==> config.mk <==
export PLATFORM = asap7
export DESIGN_NAME = gray_counter_param
export DESIGN_NICKNAME = d
export VERILOG_FILES = /design/src/rtl/gray_pkg.sv /design/src/rtl/gray_enc.sv /design/src/rtl/gray_counter_param.sv
export SDC_FILE = /design/constraint.sdc
export NUM_CORES = 1
export LEC_CHECK = 0
export BUFFER_PORTS_ARGS = -buffer_cell BUFx4_ASAP7_75t_R
export CELL_PAD_IN_SITES_DETAIL_PLACEMENT = 0
export CELL_PAD_IN_SITES_GLOBAL_PLACEMENT = 1
export CORE_AREA = 1 1 5.1 5.3
export CORNER = WC
export DETAILED_ROUTE_END_ITERATION = 10
export DIE_AREA = 0 0 6.1 6.3
export MAX_ROUTING_LAYER = M5
export PLACE_DENSITY = 0.83
export SLEW_MARGIN = 20
export SYNTH_ARGS = -nofsm -noshare
export SYNTH_HDL_FRONTEND = slang
export SYNTH_SLANG_ARGS = --single-unit
==> constraint.sdc <==
# times in ps, capacitances in fF
create_clock -name Clk -period 410 [get_ports Clk]
set_input_delay 20.5 -clock Clk [delete_from_list [all_inputs] [get_ports Clk]]
set_output_delay 20.5 -clock Clk [all_outputs]
set_load 0.5 [all_outputs]
==> src/rtl/gray_pkg.sv <==
// Shared definitions for the Gray-code counter: direction encodings and a
// width-generic binary-to-Gray helper (operates on up to 32 bits, masked).
package gray_pkg;

    localparam logic DIR_UP = 1'b1;
    localparam logic DIR_DN = 1'b0;

    // Reflected-binary conversion; bits at and above 'width' are forced to 0.
    function automatic logic [31:0] bin2gray(input logic [31:0] bin, input int unsigned width);
        logic [31:0] mask;
        mask = (width >= 32) ? '1 : ((32'd1 << width) - 32'd1);
        return (bin ^ (bin >> 1)) & mask;
    endfunction

endpackage

==> src/rtl/gray_enc.sv <==
// Combinational binary -> Gray converter of parameterised width.
module gray_enc
    import gray_pkg::*;
#(
    parameter int unsigned WIDTH = 3
) (
    input  logic [WIDTH-1:0] i_bin,
    output logic [WIDTH-1:0] o_gray
);

    assign o_gray = WIDTH'(bin2gray(32'(i_bin), WIDTH));

endmodule

==> src/rtl/gray_counter_param.sv <==
// Parametrised up/down Gray-code counter with synchronous load, sticky
// overflow/underflow flags (with clear) and a registered terminal-count pulse.
// Build option: define GRAY_SATURATE_EN to hold at the end points instead of
// wrapping; flags and Tc still fire on every blocked step.
module gray_counter_param
    import gray_pkg::*;
#(
    parameter int unsigned WIDTH    = 3,
    parameter int unsigned INIT_BIN = 0
) (
    input  logic             Clk,
    input  logic             Reset,
    input  logic             En,
    input  logic             Up,
    input  logic             Load,
    input  logic [WIDTH-1:0] LoadVal,
    input  logic             ClrFlag,
    output logic [WIDTH-1:0] Output,
    output logic             Overflow,
    output logic             Underflow,
    output logic             Tc
);

    localparam logic [WIDTH-1:0] CNT_MAX  = '1;
    localparam logic [WIDTH-1:0] CNT_INIT = INIT_BIN[WIDTH-1:0];

    logic [WIDTH-1:0] r_cnt;
    logic             r_ovf;
    logic             r_unf;
    logic             r_tc;

    logic [WIDTH-1:0] w_cnt_nxt;
    logic             w_set_ovf;
    logic             w_set_unf;

    // Next-count mux: load beats count; end-point steps raise the event flags.
    always_comb begin
        w_cnt_nxt = r_cnt;
        w_set_ovf = 1'b0;
        w_set_unf = 1'b0;
        if (Load) begin
            w_cnt_nxt = LoadVal;
        end else if (En) begin
            if (Up == DIR_UP) begin
                if (r_cnt == CNT_MAX) begin
                    w_set_ovf = 1'b1;
`ifdef GRAY_SATURATE_EN
                    w_cnt_nxt = r_cnt;
`else
                    w_cnt_nxt = '0;
`endif
                end else begin
                    w_cnt_nxt = r_cnt + 1'b1;
                end
            end else begin
                if (r_cnt == '0) begin
                    w_set_unf = 1'b1;
`ifdef GRAY_SATURATE_EN
                    w_cnt_nxt = r_cnt;
`else
                    w_cnt_nxt = CNT_MAX;
`endif
                end else begin
                    w_cnt_nxt = r_cnt - 1'b1;
                end
            end
        end
    end

    // Count, sticky flags (a new event beats ClrFlag) and one-cycle Tc.
    always_ff @(posedge Clk or posedge Reset) begin
        if (Reset) begin
            r_cnt <= CNT_INIT;
            r_ovf <= 1'b0;
            r_unf <= 1'b0;
            r_tc  <= 1'b0;
        end else begin
            r_cnt <= w_cnt_nxt;
            r_ovf <= w_set_ovf | (r_ovf & ~ClrFlag);
            r_unf <= w_set_unf | (r_unf & ~ClrFlag);
            r_tc  <= w_set_ovf | w_set_unf;
        end
    end

    gray_enc #(
        .WIDTH (WIDTH)
    ) u_enc (
        .i_bin  (r_cnt),
        .o_gray (Output)
    );

    assign Overflow  = r_ovf;
    assign Underflow = r_unf;
    assign Tc        = r_tc;

endmodule

; ---- Yosys cells after proc, flatten, opt, wreduce, memory -nomap -nowiden
; Index checks and enable logic that the tools add are counted.
[op_classes]
add_sub_neg = 2
n_eq_ne = 1
mux = 13
n_bitwise = 7
n_reduce_logical = 2
[op_table]
columns = operator, count
row1 = $mux 3, 5
row2 = $mux 1, 8
row3 = $add 3x1->3 const B, 1
row4 = $eq 3x3->1 const B, 1
row5 = $logic_not 3->1, 1
row6 = $or 1x1->1, 3
row7 = $sub 3x1->3 const B, 1
row8 = $xor 3x2->3, 1
row9 = $and 1x1->1, 2
row10 = $reduce_bool 2->1, 1
row11 = $not 1->1, 1
[word_totals]
regBits = 6
elab_cells = 29

; ---- Logic depth before layout (Yosys ltp)
; Gate-level depths: netlist (run 1).
[logic_depth]
ltp_word = 6
mapped_depth = 5
depth_no_buf = 4

; ---- By module
; Synthesis (run 1) repeated with hierarchy kept, for this count alone.
[unflattened]
hier_cells = 42
hier_area_um2 = 5.672
[by_module_without_submodules]
columns = module, n_inst, cells_each, area_each_um2, seq_area_each_um2
row1 = gray_counter_param, 1, 39, 5.249, 2.274
row2 = gray_enc, 1, 3, 0.423, 0.000

; ---- Least setup slack after synthesis (run 1)
; OpenSTA, ideal clock, no wires.
[synth_path]
path_kind = register to register
startpoint = register r_cnt[1]
endpoint = register r_cnt[2]
setup_ps = 32.4
arrival_time_ps = 283.1
required_time_ps = 377.6
path_slack_ps = 94.5
path_stages_with_launch = 6
n_path_buf = 1
cell_sequence = DFFASRHQNx1 > INVx2 > AND4x2 > OR4x1 > OA211x2 > BUFx6f
[synth_between]
elab_chain_len = 5
word_cells_on_any_way = 9
classes_between = 2 x add/sub / 1 x eq/ne / 5 x mux / 1 x reduce/logical
[synth_lines]
columns = item, line
row1 = from (decl), gray_counter_param.sv:27  ; logic [WIDTH-1:0] r_cnt;
row2 = from (signal assigned), gray_counter_param.sv:78  ; r_cnt <= w_cnt_nxt;
row3 = $sub 3x1->3 (tied with other cells), gray_counter_param.sv:64  ; w_cnt_nxt = r_cnt - 1'b1;
row4 = "$mux 3, on equally long branches", "gray_counter_param.sv:56, gray_counter_param.sv:45"
row5 = $mux 3 (*), gray_counter_param.sv:44  ; if (Up == DIR_UP) begin
row6 = $mux 3 (*), gray_counter_param.sv:43  ; end else if (En) begin
row7 = $mux 3 (*), gray_counter_param.sv:41  ; if (Load) begin
; Every way passes the cells marked *; elsewhere a longest branch is shown, timed or not. The select of a mux whose other input is x is not followed.
; A chain may end at the register's enable or synchronous reset.

; ---- Worst setup path after layout (run 1)
[layout_path]
startpoint = register r_cnt[1]
endpoint = register r_tc (netlist: Tc)
[layout_between]
elab_chain_len = 6
word_cells_on_any_way = 11
classes_between = 1 x eq/ne / 8 x mux / 1 x bitwise / 1 x reduce/logical
[layout_lines]
columns = item, line
row1 = $eq 3x3->1 / $logic_not 3->1 (equally long branches), "gray_counter_param.sv:45, gray_counter_param.sv:56"
row2 = "$mux 1, on equally long branches", "gray_counter_param.sv:45, gray_counter_param.sv:56"
row3 = $mux 1, gray_counter_param.sv:44
row4 = $mux 1, gray_counter_param.sv:43
row5 = $mux 1, gray_counter_param.sv:41
row6 = $or 1x1->1 (*), gray_counter_param.sv:81  ; r_tc <= w_set_ovf | w_set_unf;
row7 = to (signal assigned), gray_counter_param.sv:81
row8 = to (decl), gray_counter_param.sv:30  ; logic r_tc;
; Every way passes the cells marked *; elsewhere a longest branch is shown, timed or not.

==> run metrics, run 1 <==
drt first pass iters=2; RSZ-0062 raised after global routing=no; first-pass GRT wire length=174 µm; clk buf depth=2; CTS root buf=BUFx2; worst path bufs/invs=1; Power Dens Cells=4585 nW/µm²; PostCTS Resize Cnt=0; H-tree levels=1; GRT Overall Usage=4.996%; CP Capture Type=flip-flop; layout cell share with drive strength beyond 1=48.44%; Worst path slowest cell=DFFASRHQNx1; mapped cell area=5.584 µm²; Post-CTS Setup Bufs=0; Via Count=420; M4 usage=2.294%; reg2reg path depth=4; delay-heaviest family, CP=simple AND/OR/NAND/NOR gates; synth warn=1; layer with the highest usage=M2; VDD IR-drop max=1.022 mV; Antenna Cells=0; Starting Density=34.04%; Worst EP required=435 ps; Remaining DRCs=0; reg2reg start=r_cnt[1]$_DFFE_PP0P_; Setup Viol. Count Final=0; Syn Area/Cell=0.1330 µm²; clk sinks=6; Max Cap Violations=0; final instance area=8.252 µm²; num ports=15; Leakage=0.08582 µW; Core Area=16.40 µm²; Startpoint Class=flip-flop; crit path time final=318.0 ps; Die ar.=38.43 µm²; CP Max Fanout=6; cell count of the worst hold path=3; input/output buffers=14; routability cong.=0.4943; worst relative slew slack=67.58%; flops & latches, synth=6; synth unique cells=18; drt wl/cell=1.074 µm; DR vias/cell=4.468; num rows=15; die height=6.300 µm; clock-pin slew on the worst setup and hold paths=20 ps; Power Total=37.84 µW; synthesis-to-layout area growth=47.78%; hold-fix buffers at CTS=2; reg-to-reg endpoint=Tc$_DFF_PP0_; M2 usage=7.165%; largest net degree at the start of global routing=8; status=completed; period utilization=77.57%; Seq/Total Area, Yosys=40.73%; 1st-iter DRT viols=1; Detailed Place HPWL=84.20 µm; CTS tree=done; TNS Setup=0 ps; non-filler cells, final=94; Mapped Cells=42; antenna viol nets, final=0; Inserted Clock Buffers=3; nets@finish=75; Post-Route WL=101 µm; crit path DAT=343 ps; crit-path max cell delay=125 ps; CP Class=flip-flop to flip-flop; Worst-Skew Late Latency=53 ps; f_max=3144 MHz; final hold vios=0; chip width=6.100 µm; final setup skew=3.103 ps; area of placed instances=7.888 µm²; vias in the first global route=433; grt ovf=0; HP Start=ClrFlag; R2R setup slack=92 ps; Placed Cells incl. Taps=89; worst slew pin tran=103.7 ps; crit-path cells=INVx2 > OR4x1 > OR3x1 > NAND2x1; WHS Endpoint=Underflow$_DFF_PP0_; Slew Viols, Final=0; worst min path class=input port to flip-flop; M3 Usage GRT=6.753%
## tightest hold or removal path, stage by stage
cell,delay [ps]
BUFx2,19
BUFx4,33
OAI21x1,13
## cells in the final DEF, fill, tap and decap left out, types with 2 or more instances in the layout
| master | count |
|---|---|
| BUFx4 | 14 |
| INVx1 | 8 |
| DFFASRHQNx1 | 6 |
| TIEHIx1 | 6 |
| BUFx2 | 5 |
| OR4x1 | 3 |
| OAI21x1 | 3 |
| AND2x2 | 3 |
| XOR2x2 | 3 |
| INVx2 | 2 |
| XNOR2x2 | 2 |
| AO21x1 | 2 |
| OR3x1 | 2 |
## synth_stat cells
| library cell | n | area share, % |
|---|---|---|
| AND2x2 | 3 | 4.7 |
| AND4x1 | 1 | 1.8 |
| AND4x2 | 1 | 2.1 |
| AO21x1 | 2 | 3.1 |
| BUFx2 | 1 | 1.3 |
| BUFx6f | 1 | 2.6 |
| DFFASRHQNx1 | 6 | 41 |
| INVx1 | 8 | 6.3 |
| INVx2 | 2 | 2.1 |
| NAND2x1 | 1 | 1.6 |
| NOR2x1 | 1 | 1.6 |
| OA211x2 | 1 | 2.1 |
| OAI21x1 | 3 | 6.3 |
| OR3x1 | 2 | 3.1 |
| OR4x1 | 3 | 5.5 |
| TIEHIx1 | 1 | 0.78 |
| XNOR2x2 | 2 | 5.7 |
| XOR2x2 | 3 | 8.6 |
## where the power goes
group / switching (µW) / internal (µW) / leakage, µW
Combinational: 4.35 / 9.58 / 0.0701
Clock: 4.85 / 5.77 / 0.00283
Sequential: 2.02 / 11.2 / 0.0129
## through the flow
stage	utilization [%]	hold WS (ps)	setup slack, ps
after global placement	48.09	47.43	90.55
after global routing	50.31	10.82	85.76
after detailed placement	48.09	47.67	91.19
after floorplan	-	11.50	94.49
after CTS	50.31	11.04	92.51
final	50.31	12.60	91.98
## flip-flops by register name, summed over array words and instances (netlist names)
register and count:
Overflow 1, r_cnt 3, Tc 1, Underflow 1
## how the worst max path moves through the flow
| stage | from | endpoint | slack (ps) | depth (start not counted) |
|---|---|---|---|---|
| global placement | r_cnt[1]$_DFFE_PP0P_ | Tc$_DFF_PP0_ | 91 | 4 |
| floorplan | r_cnt[1]$_DFFE_PP0P_ | r_cnt[2]$_DFFE_PP0P_ | 94 | 5 |
| global route | r_cnt[1]$_DFFE_PP0P_ | Tc$_DFF_PP0_ | 86 | 4 |
| CTS | r_cnt[1]$_DFFE_PP0P_ | Tc$_DFF_PP0_ | 93 | 4 |
| detailed placement | r_cnt[1]$_DFFE_PP0P_ | Tc$_DFF_PP0_ | 91 | 4 |
| finish | r_cnt[1]$_DFFE_PP0P_ | Tc$_DFF_PP0_ | 92 | 4 |
## cell families (layout without fill, tap and decap cells)
| group | count (synthesis) | count (layout) | synth area share (%) |
|---|---|---|---|
| simple gates | 12 | 12 | 20.37 |
| compound gates | 6 | 6 | 11.49 |
| xor+xnor | 5 | 5 | 14.36 |
| buf+inv | 12 | 29 | 12.27 |
| other cells | 1 | 6 | 0.7833 |
| flops | 6 | 6 | 40.73 |
## area by class of cell
| cell class | count | area (µm²) |
|---|---|---|
| fillers | 105 | 8.150 |
| multi-input cells | 23 | 2.581 |
| flip-flops and latches | 6 | 2.274 |
| repair buffers | 16 | 1.575 |
| well taps | 30 | 0.8748 |
| inverters | 10 | 0.4666 |
| tie cells | 6 | 0.2624 |
| clock buffers | 3 | 0.2187 |
## metal layers
layer,routed length [µm],part of all wire [%],vias up
M1,-,-,170
M2,38,38,213
M3,47,47,25
M4,8,7.9,12
M5,6,5.9,0
M6,0,0,0
M7,0,0,-
(Power assumes the default switching activity.)
==> inputs of run 2 (changes only) <==
- ABC_AREA: unset -> 1
- PLACE_DENSITY: 0.83 -> 0.85
- clock period: 410 -> 330 ps (I/O delays scaled with it)
==> run 2 against run 1 <==
Final area increased by 3.0%; global-route usage is essentially flat; area after synthesis up 3.1%; clock skew decreased by 0.27 ps; via count rose by 0.48%; non-clock buffer count is 1 lower; register-to-register slack got worse by 43 ps; critical path type is now flip-flop to output pin; synthesized cell count is 4.8% higher; power increased by 21%; critical endpoint is now Output[0]; first-iteration DRC count down 100%; die area stayed put.
==> run metrics, run 2 <==
status=completed; Die ar.=38.43 µm²; layout cell share with drive strength beyond 1=39.39%; clock-pin slew on the worst setup and hold paths=20 ps; delay-heaviest family, CP=flip-flops; first-pass GRT wire length=177 µm; VDD IR-drop max=1.399 mV; die height=6.300 µm; chip width=6.100 µm; grt ovf=0; worst relative slew slack=70.88%; DP Worst Slack=48.45 ps; Post-synth top flop=DFFASRHQNx1; H-tree levels=1; Largest Register=r_cnt; crit path time final=302.4 ps; Remaining DRCs=0; Synth top cells by count=INVx1 (10), DFFASRHQNx1 (6), NAND2x1 (6), NOR2x1 (4), AO22x2 (3); Power Dens Cells=5405 nW/µm²; Seq/Total Area, Yosys=39.49%; final hold slack=11.36 ps; synth unique cells=17; routability cong.=0.5099; GRT Overall Usage=4.990%; Fill cells=92; DR vias/cell=4.396; antenna viol nets, final=0; Mapped Cells=44; final hold vios=0; RSZ-0062 raised after global routing=no; Worst EP required=314 ps; synthesis-to-layout area growth=47.60%; period utilization=91.63%; vias in the first global route=434; Multi-input gate area=2.931 µm²; drt first pass iters=1; 1st-iter DRT viols=0; Starting Density=35.11%; PostCTS Resize Cnt=0; most area-hungry cell type in the Yosys netlist=DFFASRHQNx1; Synth top area share=39.49%; Power Total=45.95 µW; mapped cell area=5.759 µm²; worst min path class=input port to flip-flop; worst slew pin tran=93.19 ps; final worst setup slack=27.63 ps; flops & latches, synth=6; final setup skew=2.829 ps; drt wl/cell=1.010 µm; CP Class=flip-flop to output pin; Core Area=16.40 µm²; input/output buffers=14; Leakage=0.08395 µW; ys async rst share=100.0%; Storage cell area=2.274 µm²; crit path DAT=286 ps; Max Cap Violations=0; Inserted Clock Buffers=3; Syn Area/Cell=0.1309 µm²; clk buf depth=2; clk sinks=6; Worst path slowest cell=DFFASRHQNx1; Post-Route WL=97 µm; CP Max Fanout=5; nets@finish=77; max FFs per register=3; CTS root buf=BUFx2; Via Count=422; worst path bufs/invs=1; CP Capture Type=output pin; crit-path max cell delay=124 ps; Slew Viols, Final=0; crit-path cells=XOR2x2 > BUFx4; Worst-Skew Late Latency=53 ps; TNS Setup=0 ps; most common cell after layout, fill and taps aside=BUFx4; Startpoint Class=flip-flop; Antenna Cells=0; num rows=15; largest cells by area after synthesis=DFFASRHQNx1 (39%), NAND2x1 (9.1%), AO22x2 (7.6%), INVx1 (7.6%), NOR2x1 (6.1%); f_max=3307 MHz; Detailed Place HPWL=84.30 µm; num ports=15; Setup Viol. Count Final=0; most frequent cell after synthesis=INVx1; CTS tree=done; largest net degree at the start of global routing=7; synth warn=1; most frequent cells in the layout=BUFx4 (14), INVx1 (10), DFFASRHQNx1 (6), TIEHIx1 (6), NAND2x1 (6)
==> run 2: changes by cell type in the layout (fill, tap and decap cells not counted), sizes merged, moves of 2 or more <==
cell	delta
AND2	-2
AND4	-2
AO21	-2
AO22	+3
NAND2	+5
NAND3	+2
NOR2	+3
OR4	-3
XNOR2	-2
==> run 2: power breakdown <==
part           switching [µW]  internal (µW)  total, µW
logic                    6.76           10.1       16.9
registers                2.13           13.5       15.7
clock network            6.15           7.17       13.3
==> run 2: final cells by class <==
class	instances	share of cell area, %
clock buffer	3	2.573
tap	30	10.29
tie	6	3.087
multi-input combinational	26	34.48
inverter	10	5.146
sequential	6	26.76
timing repair buffer	15	17.67
==> run 2: timing repair <==
item	in CTS	in global routing
setup buffers	0	0
hold buffers	1	0
hold endpoints to repair	6	0
==> run 2: layer usage <==
metal  vias up  track usage, %  wire [µm]
M1         170               -          -
M2         222           7.541         38
M3          22           6.672         44
M4           8           2.523          9
M5           0           2.394          4
M6           0               -          0
M7           -               -          0
==> run 2: final timing paths <==
path                                 startpoint              endpoint  slack, ps  cells after the start
min in group asynchronous                 Reset          Tc$_DFF_PP0_         17                      3
max                        r_cnt[0]$_DFFE_PP0P_             Output[0]         28                      2
min reg2reg                  Overflow$_DFF_PP0_    Overflow$_DFF_PP0_        103                      2
max reg2reg                r_cnt[0]$_DFFE_PP0P_  r_cnt[1]$_DFFE_PP0P_         49                      3
max in group asynchronous                 Reset  r_cnt[2]$_DFFE_PP0P_        288                      3
min                                     ClrFlag    Overflow$_DFF_PP0_         11                      3
==> run 2: worst reg2reg max path: stages, from the launching register on <==
cell	delay [ps]
DFFASRHQNx1	124
XOR2x2	66
XOR2x1	41
OAI21x1	21
==> run 2: kinds of logic (layout without fill, tap and decap cells) <==
family / count (synthesis) / after routing / synth area share (%)
flip-flops: 6 / 6 / 39.49
buffers and inverters: 11 / 28 / 8.861
other: 1 / 6 / 0.7595
AND/OR/NAND/NOR: 16 / 16 / 26.84
AO/OA/AOI/OAI: 7 / 7 / 15.44
XOR/XNOR: 3 / 3 / 8.608
==> run 2: metrics by stage <==
| stage | utilization [%] | cell area, µm² | instances |
|---|---|---|---|
| 3_3_place_gp | 50.04 | 8.209 | 92 |
| 5_1_grt | 51.82 | 8.500 | 96 |
| 6_report | 51.82 | 8.500 | 96 |
| 3_5_place_dp | 50.04 | 8.209 | 92 |
| 4_1_cts | 51.82 | 8.500 | 96 |
| 2_1_floorplan | - | 5.978 | 49 |
